**src/rtl/uvme_cvmcu_probe_pkg.sv**
```systemverilog
// Shared types and helpers for the CORE-V MCU probe sampler.
package uvme_cvmcu_probe_pkg;

  // Sampling mode selected by mode_i.
  typedef enum logic {
    PROBE_ON_CHANGE = 1'b0,
    PROBE_PERIODIC  = 1'b1
  } uvme_cvmcu_probe_mode_e;

  // Default event field widths (NUM_CH=4, DATA_W=8, TS_W=32).
  localparam int unsigned PROBE_DEF_CH_W   = 2;
  localparam int unsigned PROBE_DEF_DATA_W = 8;
  localparam int unsigned PROBE_DEF_TS_W   = 32;

  // Event record at default widths; the sampler re-declares it with its own parameters.
  typedef struct packed {
    logic [PROBE_DEF_CH_W-1:0]   ch;
    logic [PROBE_DEF_DATA_W-1:0] data;
    logic [PROBE_DEF_TS_W-1:0]   ts;
  } uvme_cvmcu_probe_evt_t;

  // 16-bit add that sticks at all-ones instead of wrapping.
  function automatic logic [15:0] probe_sat_add16(input logic [15:0] a, input logic [15:0] b);
    logic [16:0] sum;
    sum = {1'b0, a} + {1'b0, b};
    return sum[16] ? 16'hFFFF : sum[15:0];
  endfunction

endpackage

```
**src/rtl/uvme_cvmcu_probe_fifo.sv**
```systemverilog
// Synchronous first-word-fall-through event FIFO with flush.
module uvme_cvmcu_probe_fifo
  import uvme_cvmcu_probe_pkg::*;
#(
  parameter int unsigned WIDTH = 8,
  parameter int unsigned DEPTH = 16,
  localparam int unsigned PTR_W = $clog2(DEPTH),
  localparam int unsigned LVL_W = PTR_W + 1
) (
  input  logic             clk,
  input  logic             reset,
  input  logic             flush_i,
  input  logic             push_i,
  input  logic [WIDTH-1:0] wdata_i,
  input  logic             pop_i,
  output logic [WIDTH-1:0] rdata_o,
  output logic             full_o,
  output logic             empty_o,
  output logic [LVL_W-1:0] level_o
);

  logic [WIDTH-1:0] mem_q [DEPTH];
  logic [PTR_W-1:0] wr_ptr_q, rd_ptr_q;
  logic [LVL_W-1:0] cnt_q, cnt_d;
  logic             do_push_s, do_pop_s;

  assign full_o  = (cnt_q == LVL_W'(DEPTH));
  assign empty_o = (cnt_q == '0);
  assign level_o = cnt_q;
  // Head is forced to zero when empty so no stale entry is ever visible.
  assign rdata_o = empty_o ? '0 : mem_q[rd_ptr_q];

  // Qualify push/pop (pop on empty ignored, push on full only with a pop) and next occupancy.
  always_comb begin
    do_pop_s  = pop_i & ~empty_o;
    do_push_s = push_i & (~full_o | do_pop_s);
    if (do_push_s && !do_pop_s) begin
      cnt_d = cnt_q + LVL_W'(1);
    end else if (!do_push_s && do_pop_s) begin
      cnt_d = cnt_q - LVL_W'(1);
    end else begin
      cnt_d = cnt_q;
    end
  end

  // Pointer and occupancy state; flush behaves like reset for the queue.
  always_ff @(posedge clk) begin
    if (reset || flush_i) begin
      wr_ptr_q <= '0;
      rd_ptr_q <= '0;
      cnt_q    <= '0;
    end else begin
      if (do_push_s) wr_ptr_q <= wr_ptr_q + PTR_W'(1);
      if (do_pop_s)  rd_ptr_q <= rd_ptr_q + PTR_W'(1);
      cnt_q <= cnt_d;
    end
  end

  // Storage write; contents need no reset because the pointers define validity.
  always_ff @(posedge clk) begin
    if (do_push_s && !flush_i && !reset) begin
      mem_q[wr_ptr_q] <= wdata_i;
    end
  end

endmodule

```
**src/rtl/uvme_cvmcu_probe_sampler.sv**
```systemverilog
// Multi-channel probe sampler: change/periodic detection, per-channel pending
// slots with loss accounting, round-robin arbitration into an event FIFO.
module uvme_cvmcu_probe_sampler
  import uvme_cvmcu_probe_pkg::*;
#(
  parameter int unsigned NUM_CH = 4,
  parameter int unsigned DATA_W = 8,
  parameter int unsigned DEPTH  = 16,
  parameter int unsigned TS_W   = 32,
  localparam int unsigned CH_W  = (NUM_CH > 1) ? $clog2(NUM_CH) : 1,
  localparam int unsigned LVL_W = $clog2(DEPTH) + 1
) (
  input  logic                     clk,
  input  logic                     reset,
  input  logic [NUM_CH*DATA_W-1:0] probe_i,
  input  logic                     enable_i,
  input  logic                     mode_i,
  input  logic [15:0]              period_i,
  input  logic [NUM_CH-1:0]        ch_mask_i,
  input  logic                     clear_i,
  output logic                     evt_valid_o,
  input  logic                     evt_ready_i,
  output logic [CH_W-1:0]          evt_ch_o,
  output logic [DATA_W-1:0]        evt_data_o,
  output logic [TS_W-1:0]          evt_ts_o,
  output logic [LVL_W-1:0]         level_o,
  output logic                     overflow_o,
  output logic [15:0]              drop_cnt_o
);

  typedef struct packed {
    logic [CH_W-1:0]   ch;
    logic [DATA_W-1:0] data;
    logic [TS_W-1:0]   ts;
  } evt_t;

  logic [NUM_CH-1:0][DATA_W-1:0] probe_s, prev_q, pdata_q, pdata_d;
  logic [NUM_CH-1:0][TS_W-1:0]   pts_q, pts_d;
  logic [NUM_CH-1:0]             pend_q, pend_d, ev_s;
  logic [TS_W-1:0]               ts_q;
  logic [15:0]                   per_cnt_q, per_cnt_d, drop_q, drop_d, n_drop_s;
  logic [CH_W-1:0]               rr_q, rr_d, win_s;
  logic                          primed_q, ovf_q, ovf_d;
  logic                          per_act_s, per_wrap_s, win_found_s, push_s, pop_s, fifo_full_s, fifo_empty_s;
  uvme_cvmcu_probe_mode_e        mode_s;
  evt_t                          push_evt_s, head_s;

  assign probe_s = probe_i;
  assign mode_s  = uvme_cvmcu_probe_mode_e'(mode_i);
  assign pop_s   = evt_valid_o & evt_ready_i;

  // Period counter runs 0..period_i only while enabled in periodic mode, else parks at 0.
  always_comb begin
    per_act_s  = enable_i && (mode_s == PROBE_PERIODIC);
    per_wrap_s = per_act_s && (per_cnt_q >= period_i);
    if (!per_act_s || per_wrap_s) begin
      per_cnt_d = 16'd0;
    end else begin
      per_cnt_d = per_cnt_q + 16'd1;
    end
  end

  // Per-channel event request: change vs. previous sample, or periodic wrap.
  always_comb begin
    for (int unsigned c = 0; c < NUM_CH; c++) begin
      if (mode_s == PROBE_PERIODIC) begin
        ev_s[c] = enable_i & primed_q & ch_mask_i[c] & per_wrap_s;
      end else begin
        ev_s[c] = enable_i & primed_q & ch_mask_i[c] & (probe_s[c] != prev_q[c]);
      end
    end
  end

  // Round-robin pick of the first pending channel at or after the pointer.
  always_comb begin
    win_found_s = 1'b0;
    win_s       = '0;
    for (int unsigned k = 0; k < NUM_CH; k++) begin
      int unsigned idx;
      idx = (32'(rr_q) + k) % NUM_CH;
      if (!win_found_s && pend_q[idx]) begin
        win_found_s = 1'b1;
        win_s       = CH_W'(idx);
      end else begin
        win_found_s = win_found_s;
      end
    end
    push_s            = win_found_s & (~fifo_full_s | pop_s) & ~clear_i;
    push_evt_s.ch     = win_s;
    push_evt_s.data   = pdata_q[win_s];
    push_evt_s.ts     = pts_q[win_s];
    if (push_s) begin
      rr_d = CH_W'((32'(win_s) + 32'd1) % NUM_CH);
    end else begin
      rr_d = rr_q;
    end
  end

  // Pending slot update; a new event on an already-pending channel is counted as lost.
  always_comb begin
    pend_d   = pend_q;
    pdata_d  = pdata_q;
    pts_d    = pts_q;
    n_drop_s = 16'd0;
    if (push_s) begin
      pend_d[win_s] = 1'b0;
    end else begin
      pend_d = pend_q;
    end
    for (int unsigned c = 0; c < NUM_CH; c++) begin
      if (ev_s[c] && pend_q[c]) begin
        n_drop_s = n_drop_s + 16'd1;
      end else if (ev_s[c]) begin
        pend_d[c]  = 1'b1;
        pdata_d[c] = probe_s[c];
        pts_d[c]   = ts_q;
      end else begin
        pend_d[c] = pend_d[c];
      end
    end
    drop_d = probe_sat_add16(drop_q, n_drop_s);
    ovf_d  = ovf_q | (n_drop_s != 16'd0);
  end

  // Free-running timestamp and period counter; clear_i does not touch them.
  always_ff @(posedge clk) begin
    if (reset) begin
      ts_q      <= '0;
      per_cnt_q <= 16'd0;
    end else begin
      ts_q      <= ts_q + TS_W'(1);
      per_cnt_q <= per_cnt_d;
    end
  end

  // Previous-sample tracking follows every enabled cycle, masked or not.
  always_ff @(posedge clk) begin
    if (reset) begin
      prev_q <= '0;
    end else if (enable_i) begin
      prev_q <= probe_s;
    end else begin
      prev_q <= prev_q;
    end
  end

  // Pending slots, arbiter pointer, priming and loss accounting; clear_i wins.
  always_ff @(posedge clk) begin
    if (reset) begin
      pend_q   <= '0;
      pdata_q  <= '0;
      pts_q    <= '0;
      rr_q     <= '0;
      primed_q <= 1'b0;
      drop_q   <= 16'd0;
      ovf_q    <= 1'b0;
    end else if (clear_i) begin
      pend_q   <= '0;
      primed_q <= 1'b0;
      drop_q   <= 16'd0;
      ovf_q    <= 1'b0;
    end else begin
      pend_q   <= pend_d;
      pdata_q  <= pdata_d;
      pts_q    <= pts_d;
      rr_q     <= rr_d;
      drop_q   <= drop_d;
      ovf_q    <= ovf_d;
      primed_q <= primed_q | enable_i;
    end
  end

  uvme_cvmcu_probe_fifo #(
    .WIDTH($bits(evt_t)),
    .DEPTH(DEPTH)
  ) u_fifo (
    .clk     (clk),
    .reset   (reset),
    .flush_i (clear_i),
    .push_i  (push_s),
    .wdata_i (push_evt_s),
    .pop_i   (pop_s),
    .rdata_o (head_s),
    .full_o  (fifo_full_s),
    .empty_o (fifo_empty_s),
    .level_o (level_o)
  );

  assign evt_valid_o = ~fifo_empty_s;
  assign evt_ch_o    = head_s.ch;
  assign evt_data_o  = head_s.data;
  assign evt_ts_o    = head_s.ts;
  assign overflow_o  = ovf_q;
  assign drop_cnt_o  = drop_q;

endmodule

```
**config.mk**
```make
export PLATFORM = ihp-sg13g2
export DESIGN_NAME = uvme_cvmcu_probe_sampler
export DESIGN_NICKNAME = d
export VERILOG_FILES = /design/src/rtl/uvme_cvmcu_probe_pkg.sv /design/src/rtl/uvme_cvmcu_probe_fifo.sv /design/src/rtl/uvme_cvmcu_probe_sampler.sv
export SDC_FILE = /design/constraint.sdc
export NUM_CORES = 1
export LEC_CHECK = 0
export BUFFER_PORTS_ARGS = -buffer_cell sg13g2_buf_2
export CORE_MARGIN = 22
export CORE_UTILIZATION = 55
export DETAILED_ROUTE_END_ITERATION = 6
export HOLD_SLACK_MARGIN = 0.12
export PLACE_DENSITY_LB_ADDON = 0.05
export SYNTH_ARGS = -nofsm -noshare
export SYNTH_HDL_FRONTEND = slang
export SYNTH_SLANG_ARGS = --single-unit
```
**constraint.sdc**
```tcl
create_clock -name clk -period 2.8 [get_ports clk]
set_clock_uncertainty 0.15 [all_clocks]
set_input_delay 0.14 -clock clk [delete_from_list [all_inputs] [get_ports clk]]
set_output_delay 0.14 -clock clk [all_outputs]
set_load 0.005 [all_outputs]
```
==> results of run 1 <==
==> repair_timing <==
item                                   4_1_cts  5_1_grt
pin swaps                                    1        2
setup buffers                                1        1
hold buffers                                82        0
setup endpoints to repair                    6       17
resized for setup                            0        1
endpoints found under the hold margin      137        0
==> path summary, 6_finish.rpt <==
check | slack, ns | endpoint | startpoint | depth (start not counted)
worst max register to register | 0.17 | drop_cnt_o[14] | per_cnt_q[14] | 14
worst min register to register | 0.13 | u_fifo.mem_q[10][41] | u_fifo.mem_q[10][41] | 2
worst min-delay path | 0.13 | u_fifo.mem_q[10][41] | u_fifo.mem_q[10][41] | 2
worst max-delay path | 0.06 | drop_cnt_o[14] | probe_i[31] | 17
==> worst max-delay path, cell delays in order <==
cell,delay (ns)
dlygate4sd3_1,0.35
dlygate4sd3_1,0.38
buf_2,0.09
xor2_1,0.10
nor4_1,0.16
a21o_1,0.23
nand3_1,0.11
a21oi_1,0.11
or3_1,0.18
buf_1,0.18
nand4_1,0.18
nand2_1,0.08
a221oi_1,0.05
buf_2,0.13
buf_8,0.09
and2_1,0.12
a221oi_1,0.16
==> cell families after synthesis <==
family	count (synthesis)
buffers and inverters	439
AOI/OAI and AO/OA	322
DFF	953
and+or+nand+nor	794
xor gates and xnor gates	99
other	1
muxes	891
==> routing by layer <==
layer	up-vias	track usage	part of all wire
Metal5	-	0	0
Metal4	0	0	0.0073
Metal3	189	0.177	0.47
Metal2	12800	0.241	0.53
Metal1	15100	-	-
==> area by class of cell <==
cell class / count / area, um2 / area share
clock buffers: 178 / 8070 / 0.0806
repair buffers: 660 / 6270 / 0.0626
multi-input cells: 2106 / 32100 / 0.320
inverters: 34 / 187 / 0.00186
tie cells: 953 / 6920 / 0.0690
flip-flops and latches: 953 / 46700 / 0.466
clock inverters: 1 / 5.44 / 0.0000543
==> sequential cells by signal, summed over array words and instances (netlist names), named ones only <==
name	count
u_fifo.mem_q	672
prev_q	32
u_fifo.level_o	5
drop_cnt_o	16
rr_q	2
u_fifo.wr_ptr_q	4
per_cnt_q	16
pdata_q	32
primed_q	1
pts_q	128
u_fifo.rd_ptr_q	4
overflow_o	1
pend_q	4
ts_q	32
==> through the flow <==
step	setup WS (ns)	utilization	hold WS, ns
floorplan	0.521	-	0.0958
global placement	0.124	0.609	0.122
detailed placement	-0.0160	0.609	0.128
CTS	0.0391	0.673	0.121
global route	-0.00951	0.673	0.128
finish	0.0553	0.673	0.134
==> power breakdown <==
part	switching (mW)	internal, mW
Combinational	0.337	0.208
Sequential	0.0224	18.5
Clock	4.36	9.25
Total	4.72	28.0
==> cells in the final DEF, fill, tap and decap left out, drive strengths merged <==
cell         instances
a22oi                2
nor2b               13
dfrbpq             953
a221oi              14
dlygate4sd3         82
nand2b             220
xor2                56
and3                10
or3                  5
nor4                15
nor2               102
nand4               17
mux2               653
and2                46
buf                756
nand3               34
or4                  2
inv                 35
nor3                17
tiehi              953
and4                 5
or2                 10
a21oi              245
nand3b               6
xnor2               43
o21ai               50
mux4               238
nand2              292
a21o                11
==> flow_summary.json, run 1 <==
{
  "outcome": "finished, violations left",
  "violations": "max-fanout violations",
  "drv_fanout": 1,
  "antennaDiodeCount": 0,
  "worstSkewPairLatency_ns": 0.40,
  "cts_tree": "done",
  "path_max_fanout": 8,
  "track_usage": 0.103,
  "via_per_inst": 5.76,
  "stdcell_area_um2": 100000,
  "p_leak_nw": 3750,
  "start_kind": "input pin",
  "finalCritPeriodShare": 0.980,
  "hold_path_class": "reg2reg",
  "grt_pass1_wl_mm": 225,
  "vdd_drop_max_mv": 7.62,
  "max_freq_mhz": 364,
  "fin_nets": 4935,
  "dpl_cell_area_um2": 90800,
  "critPathKind": "in2reg",
  "taps": 0,
  "synth_top_area_share": 0.568,
  "place.gp.congestion": 0.492,
  "synthTopCellsByCount": "dfrbpq_1 (953), mux2_1 (653), buf_1 (346)",
  "wire_per_inst_um": 30.4,
  "maxCapViolCount": 0,
  "slew_viol_final": 0,
  "grt_pass1_vias": 30600,
  "drc_errors": 0,
  "p_total_mw": 32.7,
  "cts_sinks": 953,
  "muxShareOfSynthArea": 0.254,
  "num_vias": 28100,
  "ys_seq_area_frac": 0.568,
  "endpoint_kind": "flip-flop",
  "hold_violations": 0,
  "final_cells": 4885,
  "grt_max_degree": 17,
  "yosys_register_bits": 953,
  "drt-initial-drc-count": 965,
  "powerDensity_nw_per_um2": 326,
  "path_clk_slew_ns": 0.02,
  "cts_buffer_depth": 4,
  "synthTopCellsByArea": "dfrbpq_1 (57%), mux2_1 (14%), mux4_1 (11%), buf_1 (3.1%), a21oi_1 (2.7%)",
  "ant_nets": 0,
  "worst_pin_slew_ns": 0.613,
  "rows": 102,
  "portBuffers": 122,
  "dr_wl_metal4_mm": 1.08,
  "placed_cells": 4622,
  "synthXorXnorAreaFrac": 0.0175,
  "die_h_um": 431,
  "antenna_found_initial": 2,
  "core-area_um2": 149000,
  "ios": 123,
  "synthCells": 3499,
  "wl_metal2_mm": 78.2,
  "htreeDepth": 5,
  "syn_avg_cell_area_um2": 23.5,
  "die_area_um2": 186000,
  "synth-compound-area-share": 0.0371,
  "fillerInstances": 6487,
  "fin_setup_tns_ns": 0,
  "cp_data_arrival_time_ns": 2.85,
  "first_pass_iters": 4,
  "overflow": 0,
  "final-setup-viol-count": 0,
  "syn_to_final_growth_pct": 21.9,
  "drive_gt1_frac": 0.0835,
  "dp_hpwl_mm": 109,
  "synth_ff_type": "dfrbpq_1",
  "cts_root_buf": "buf_16",
  "rsz0062_at_grt": "yes",
  "cp.required_ns": 2.90,
  "initial_core_util": 0.552,
  "period_needed_ns": 2.74,
  "slew_headroom": 0.756,
  "synth_area_um2": 82200,
  "yosysWarnings": 1,
  "metal3_length_mm": 69.4,
  "cts_buffers": 169,
  "synthSimpleGateAreaFrac": 0.0812,
  "synth_comb_area_leader": "multiplexers",
  "drt-total-wl_mm": 149,
  "synth_top_cell_by_area": "dfrbpq_1",
  "synth.distinct_cells": 37,
  "die_w_um": 431,
  "synth_most_common_cell": "dfrbpq_1"
}
No activity file was read; power rests on OpenSTA's default activity.
==> run 2: changes to the inputs <==
--- a/config.mk
+++ b/config.mk
@@ -5,6 +5,7 @@
 export SDC_FILE = /design/constraint.sdc
 export NUM_CORES = 1
 export LEC_CHECK = 0
+export ABC_AREA = 1
 export BUFFER_PORTS_ARGS = -buffer_cell sg13g2_buf_2
 export CORE_MARGIN = 22
 export CORE_UTILIZATION = 55
==> run 2 against run 1 <==
The flow finishes with violations (max-fanout violations, negative setup slack). Worst setup slack lost 0.31 ns. Die area is 0.43% higher. Worst hold slack improved by 0.0052 ns. Sequential power about the same.
==> flow_summary.json, run 2 <==
{
  "final_common_cell": "tiehi",
  "regMostFlops": "u_fifo.mem_q",
  "synthTopCellsByCount": "dfrbpq_1 (953), o21ai_1 (937), a21oi_1 (599)",
  "synth_area_um2": 82600,
  "taps": 0,
  "antenna_found_initial": 0,
  "ios": 123,
  "period_needed_ns": 3.05,
  "track_usage": 0.120,
  "synth.distinct_cells": 36,
  "final-setup-viol-count": 18,
  "final_util": 0.696,
  "drive_gt1_frac": 0.0963,
  "grt_max_degree": 17,
  "grt_pass1_wl_mm": 264,
  "num_vias": 37600,
  "place.gp.congestion": 0.494,
  "synthTopCellsByArea": "dfrbpq_1 (56%), o21ai_1 (10%), mux2_1 (7.0%), a21oi_1 (6.6%), buf_1 (4.0%)",
  "syn_avg_cell_area_um2": 16.9,
  "cts_buffer_depth": 4,
  "antennaDiodeCount": 0,
  "cp_data_arrival_time_ns": 3.19,
  "via_per_inst": 5.73,
  "core-area_um2": 149000,
  "synth_most_common_cell": "dfrbpq_1",
  "hold_path_class": "reg2reg",
  "fin_nets": 6604,
  "rows": 102,
  "die_h_um": 432,
  "critPathMostFrequentCell": "nand2_2",
  "grt_pass1_vias": 37900,
  "max_freq_mhz": 328,
  "slew_headroom": 0.819,
  "slowest_delay_ns": 0.19,
  "synth_top_area_share": 0.565,
  "cp-startpoint": "per_cnt_q[1]",
  "start_kind": "flip-flop",
  "dp_hpwl_mm": 129,
  "path_clk_slew_ns": 0.02,
  "drv_fanout": 1,
  "htreeDepth": 5,
  "drc_errors": 0,
  "p_total_mw": 34.5,
  "worst_pin_slew_ns": 0.454,
  "largest_register_ffs": 672,
  "hold_violations": 0,
  "rsz0062_at_grt": "yes",
  "syn_to_final_growth_pct": 25.8,
  "cp.required_ns": 2.93,
  "vdd_drop_max_mv": 6.52,
  "synthCells": 4904,
  "cts_tree": "done",
  "slew_viol_final": 0,
  "worst_slack_ns": -0.253,
  "r2r-start": "per_cnt_q[1]",
  "r2r_cells": 31,
  "cts_sinks": 953,
  "maxCapViolCount": 0,
  "drt-initial-drc-count": 1862,
  "violations": "max-fanout violations, negative setup slack",
  "timing.rr.end": "drop_cnt_o[13]",
  "outcome": "finished, violations left",
  "cts_buffers": 169,
  "ys_seq_area_frac": 0.565,
  "yosysWarnings": 1,
  "rrSetupSlack_ns": -0.25,
  "ant_nets": 0,
  "portBuffers": 122,
  "p_leak_nw": 3510,
  "die_area_um2": 186000,
  "wire_per_inst_um": 26.7,
  "worstSkewPairLatency_ns": 0.40,
  "synth_top_cell_by_area": "dfrbpq_1",
  "endpoint_kind": "flip-flop",
  "overflow": 0,
  "path_max_fanout": 4,
  "yosys_register_bits": 953,
  "cp_slowest_cell": "dfrbpq_1",
  "critPathKind": "reg2reg",
  "worst_hold_slack_ns": 0.139,
  "drt-total-wl_mm": 175,
  "initial_core_util": 0.553,
  "final_cell_mix": "tiehi (953), dfrbpq_1 (949), o21ai_1 (937), a21oi_1 (592), buf_1 (574)",
  "cp-endpoint": "drop_cnt_o[13]",
  "powerDensity_nw_per_um2": 331,
  "finalCritPeriodShare": 1.09,
  "synth_ff_type": "dfrbpq_1",
  "cts_root_buf": "buf_16",
  "reg_top3": "u_fifo.mem_q x672, pts_q x128",
  "pre_cts_slack_ns": -0.182,
  "die_w_um": 432,
  "first_pass_iters": 4
}
-- run 2: per-stage QoR --
step           cells  setup TNS (ns)  area [um2]
6_report        6554           -3.57      104000
5_1_grt         6554          -12.60      104000
4_1_cts         6538           -2.41      104000
3_5_place_dp    6248           -2.35       94000
3_3_place_gp    6248           -1.10       94000
2_1_floorplan   5856         -0.0908       89600
-- run 2: cells by family (layout without fill, tap and decap cells) --
family | count (synthesis) | after routing | synth area share
other | 1 | 953 | 0.0000878
muxes | 320 | 320 | 0.0703
and+or+nand+nor | 929 | 929 | 0.0915
xor gates and xnor gates | 31 | 31 | 0.00545
AOI/OAI and AO/OA | 1688 | 1688 | 0.190
buffers and inverters | 982 | 1680 | 0.0773
DFF | 953 | 953 | 0.565
-- run 2: worst max-delay path: cells and delay by family, from the launching register on --
| family | cells | cell delay (ns) |
|---|---|---|
| AO/OA/AOI/OAI | 1 | 0.10 |
| XOR/XNOR | 1 | 0.12 |
| buffers and inverters | 3 | 0.31 |
| flip-flops | 1 | 0.19 |
| AND/OR/NAND/NOR | 26 | 2.07 |
-- run 2: layer usage --
layer,up-vias,wire [um],GRT usage
Metal1,19600,-,-
Metal2,17100,90400,0.286
Metal3,793,79400,0.198
Metal4,2,5400,0.00226
Metal5,-,19,0
-- run 2: what timing repair did --
item / 4_1_cts / 5_1_grt
hold buffers: 79 / 0
endpoints found under the hold margin: 150 / 0
cloned: 0 / 0
endpoints found under the setup margin: 17 / 520
pin swaps: 3 / 22
setup buffers: 32 / 20
resized for setup: 23 / 41
-- run 2: final cells by class --
| class | instances | area (um2) |
|---|---|---|
| Clock buffer | 178 | 8070 |
| Clock inverter | 1 | 5.44 |
| Fill cell | 6966 | 45400 |
| Inverter | 517 | 2870 |
| Multi-Input combinational cell | 2968 | 29700 |
| Sequential cell | 953 | 46700 |
| Tie cell | 953 | 6920 |
| Timing Repair Buffer | 984 | 9700 |
-- run 2: worst min path at each step --
stage / startpoint / end / cells past startpoint
4_1_cts: probe_i[17] / pdata_q[17] / 4
3_5_place_dp: u_fifo.mem_q[1][40] / u_fifo.mem_q[1][40] / 2
2_1_floorplan: probe_i[23] / pdata_q[23] / 2
5_1_grt: probe_i[28] / prev_q[28] / 4
3_3_place_gp: u_fifo.mem_q[3][41] / u_fifo.mem_q[3][41] / 2
6_report: u_fifo.mem_q[10][41] / u_fifo.mem_q[10][41] / 2
-- run 2: power breakdown --
group	total (mW)	internal (mW)	switching, mW
combinational	2.44	0.831	1.60
clock	13.6	9.25	4.35
sequential	18.4	18.3	0.0866
total	34.5	28.4	6.04
==> run 3: changes to the inputs <==
==> constraint.sdc (replaced) <==
create_clock -name clk -period 3.85 [get_ports clk]
set_clock_uncertainty 0.15 [all_clocks]
set_input_delay 0.1925 -clock clk [delete_from_list [all_inputs] [get_ports clk]]
set_output_delay 0.1925 -clock clk [all_outputs]
set_load 0.005 [all_outputs]
==> run 3 against run 2 <==
The flow finishes with violations (max-fanout violations). Clock power is 27% lower. Sequential cell count stayed put. Worst setup slack better by 0.62 ns. Die area stayed put.
==> flow_summary.json, run 3 (synthesis results as in run 2) <==
{
  "cts_root_buf": "buf_16",
  "ant_nets": 0,
  "path_clk_slew_ns": 0.02,
  "final-setup-viol-count": 0,
  "comb_power_share": 0.067,
  "period_needed_ns": 3.49,
  "num_vias": 36600,
  "worst_hold_slack_ns": 0.137,
  "taps": 0,
  "final_cell_mix": "dfrbpq_1 (953), tiehi (953), o21ai_1 (937), a21oi_1 (599), buf_1 (561)",
  "endpoint_kind": "flip-flop",
  "dpl_cell_area_um2": 91800,
  "regMostFlops": "u_fifo.mem_q",
  "cts_buffer_depth": 4,
  "fin_nets": 6421,
  "fillerInstances": 7073,
  "r2r-start": "rr_q[0]",
  "max_freq_mhz": 287,
  "htreeDepth": 5,
  "dp_hpwl_mm": 127,
  "seq_power_share": 0.538,
  "outcome": "finished, violations left",
  "r2r_cells": 17,
  "slew_viol_final": 0,
  "placed_cells": 6137,
  "rows": 102,
  "violations": "max-fanout violations",
  "grt_max_degree": 17,
  "reg_top3": "u_fifo.mem_q x672, pts_q x128",
  "holdPathEnd": "per_cnt_q[0]",
  "start_kind": "flip-flop",
  "antennaDiodeCount": 0,
  "drt-total-wl_mm": 170,
  "timing.rr.end": "u_fifo.mem_q[3][27]",
  "first_pass_iters": 5,
  "cts_sinks": 953,
  "syn_to_final_growth_pct": 22.0,
  "drc_errors": 0,
  "vdd_drop_max_mv": 9.05,
  "overflow": 0,
  "p_leak_nw": 3650,
  "final_util": 0.675,
  "worst_pin_slew_ns": 0.854,
  "wire_per_inst_um": 26.7,
  "die_w_um": 432,
  "core-area_um2": 149000,
  "antenna_found_initial": 0,
  "path_max_fanout": 8,
  "maxCapViolCount": 0,
  "drt-initial-drc-count": 1830,
  "drive_gt1_frac": 0.0700,
  "track_usage": 0.117,
  "ios": 123,
  "p_int_mw": 20.6,
  "via_per_inst": 5.75,
  "p_clk_frac": 0.396,
  "initial_core_util": 0.553,
  "final_cells": 6371,
  "cp.required_ns": 3.98,
  "slew_headroom": 0.660,
  "hold_depth": 1,
  "finalCritPeriodShare": 0.906,
  "p_sw_frac": 0.175,
  "worstSkewPairLatency_ns": 0.41,
  "hold_path_class": "reg2reg",
  "grt_pass1_wl_mm": 258,
  "hold_violations": 0,
  "power.switching_mw": 4.36,
  "portBuffers": 122,
  "powerDensity_nw_per_um2": 247,
  "cts_buffers": 169,
  "rrSetupSlack_ns": 0.36,
  "place.gp.congestion": 0.498,
  "cts_tree": "done",
  "critPathKind": "reg2reg",
  "holdCritStartpoint": "per_cnt_q[0]",
  "die_area_um2": 186000,
  "drv_fanout": 1,
  "largest_register_ffs": 672,
  "cp_data_arrival_time_ns": 3.62,
  "grt_pass1_vias": 37000,
  "stdcell_area_um2": 101000,
  "die_h_um": 432
}
==> run 3: cell types whose count changed in the layout (fill, tap and decap cells not counted), moves of 13 or more <==
cell           change
buf_4             -20
buf_2             -50
nand2_1           +13
buf_8             -73
buf_1             -13
nand2_2           -13
dlygate4sd3_1     -27
==> run 3: how the worst max path moves through the flow <==
stage / to / start / slack, ns / cells after the start
6_report: u_fifo.mem_q[3][27] / rr_q[0] / 0.36 / 17
5_1_grt: drop_cnt_o[4] / per_cnt_q[3] / -0.009 / 34
4_1_cts: drop_cnt_o[4] / per_cnt_q[3] / 0.31 / 33
3_5_place_dp: drop_cnt_o[4] / period_i[1] / 0.29 / 34
3_3_place_gp: drop_cnt_o[4] / period_i[1] / 0.36 / 34
2_1_floorplan: drop_cnt_o[2] / per_cnt_q[2] / 1.02 / 35
==> run 3: metal layers <==
metal | GRT usage | part of all wire | wire [um]
Metal3 | 0.194 | 0.45 | 77400
Metal5 | 0 | 0.00014 | 24
Metal2 | 0.280 | 0.51 | 87300
Metal4 | 0.00253 | 0.033 | 5620
==> run 3: power groups by stage <==
stage	clock network [mW]	registers (mW)	logic (mW)
2_1_floorplan	0	13.5	1.00
3_3_place_gp	0	13.5	1.58
3_5_place_dp	0	13.5	1.60
4_1_cts	9.91	13.4	1.65
5_1_grt	10.3	13.4	1.86
6_report	9.87	13.4	1.66
==> run 3: area by class of cell <==
type                       instances  area, um2  area share
timing repair buffer             801       6700      0.0665
tie                              953       6920      0.0686
sequential                       953      46700       0.463
multi-input combinational       2968      29600       0.293
clock inverter                     1       5.44   0.0000540
clock buffer                     178       8070      0.0801
inverter                         517       2860      0.0284
==> run 3: worst max-delay path, stage by stage, from the launching register on <==
cell and delay, ns:
dfrbpq_1 0.21, buf_1 0.17, nand2_1 0.08, inv_1 0.04
a21oi_1 0.04, and2_1 0.10, a21o_1 0.11, inv_1 0.04
nand2_1 0.14, dlygate4sd3_1 0.46, nor2_1 0.13, nand2_1 0.21
nor2_1 0.14, nand2_1 0.18, inv_1 0.38, buf_4 0.30
buf_1 0.25, mux2_1 0.22
==> run 3: repair_timing <==
action / in CTS / in global routing
setup buffers: 0 / 3
endpoints found under the hold margin: 101 / 0
endpoints found under the setup margin: 0 / 8
hold buffers: 52 / 0
gates resized for setup: 0 / 0
==> run 3: metrics by stage <==
stage | power (mW) | setup slack, ns | setup TNS [ns]
3_5_place_dp | 15.1 | 0.295 | 0
3_3_place_gp | 15.1 | 0.357 | 0
5_1_grt | 25.5 | -0.00870 | -0.0187
2_1_floorplan | 14.5 | 1.02 | 0
6_report | 24.9 | 0.363 | 0
4_1_cts | 25.0 | 0.307 | 0
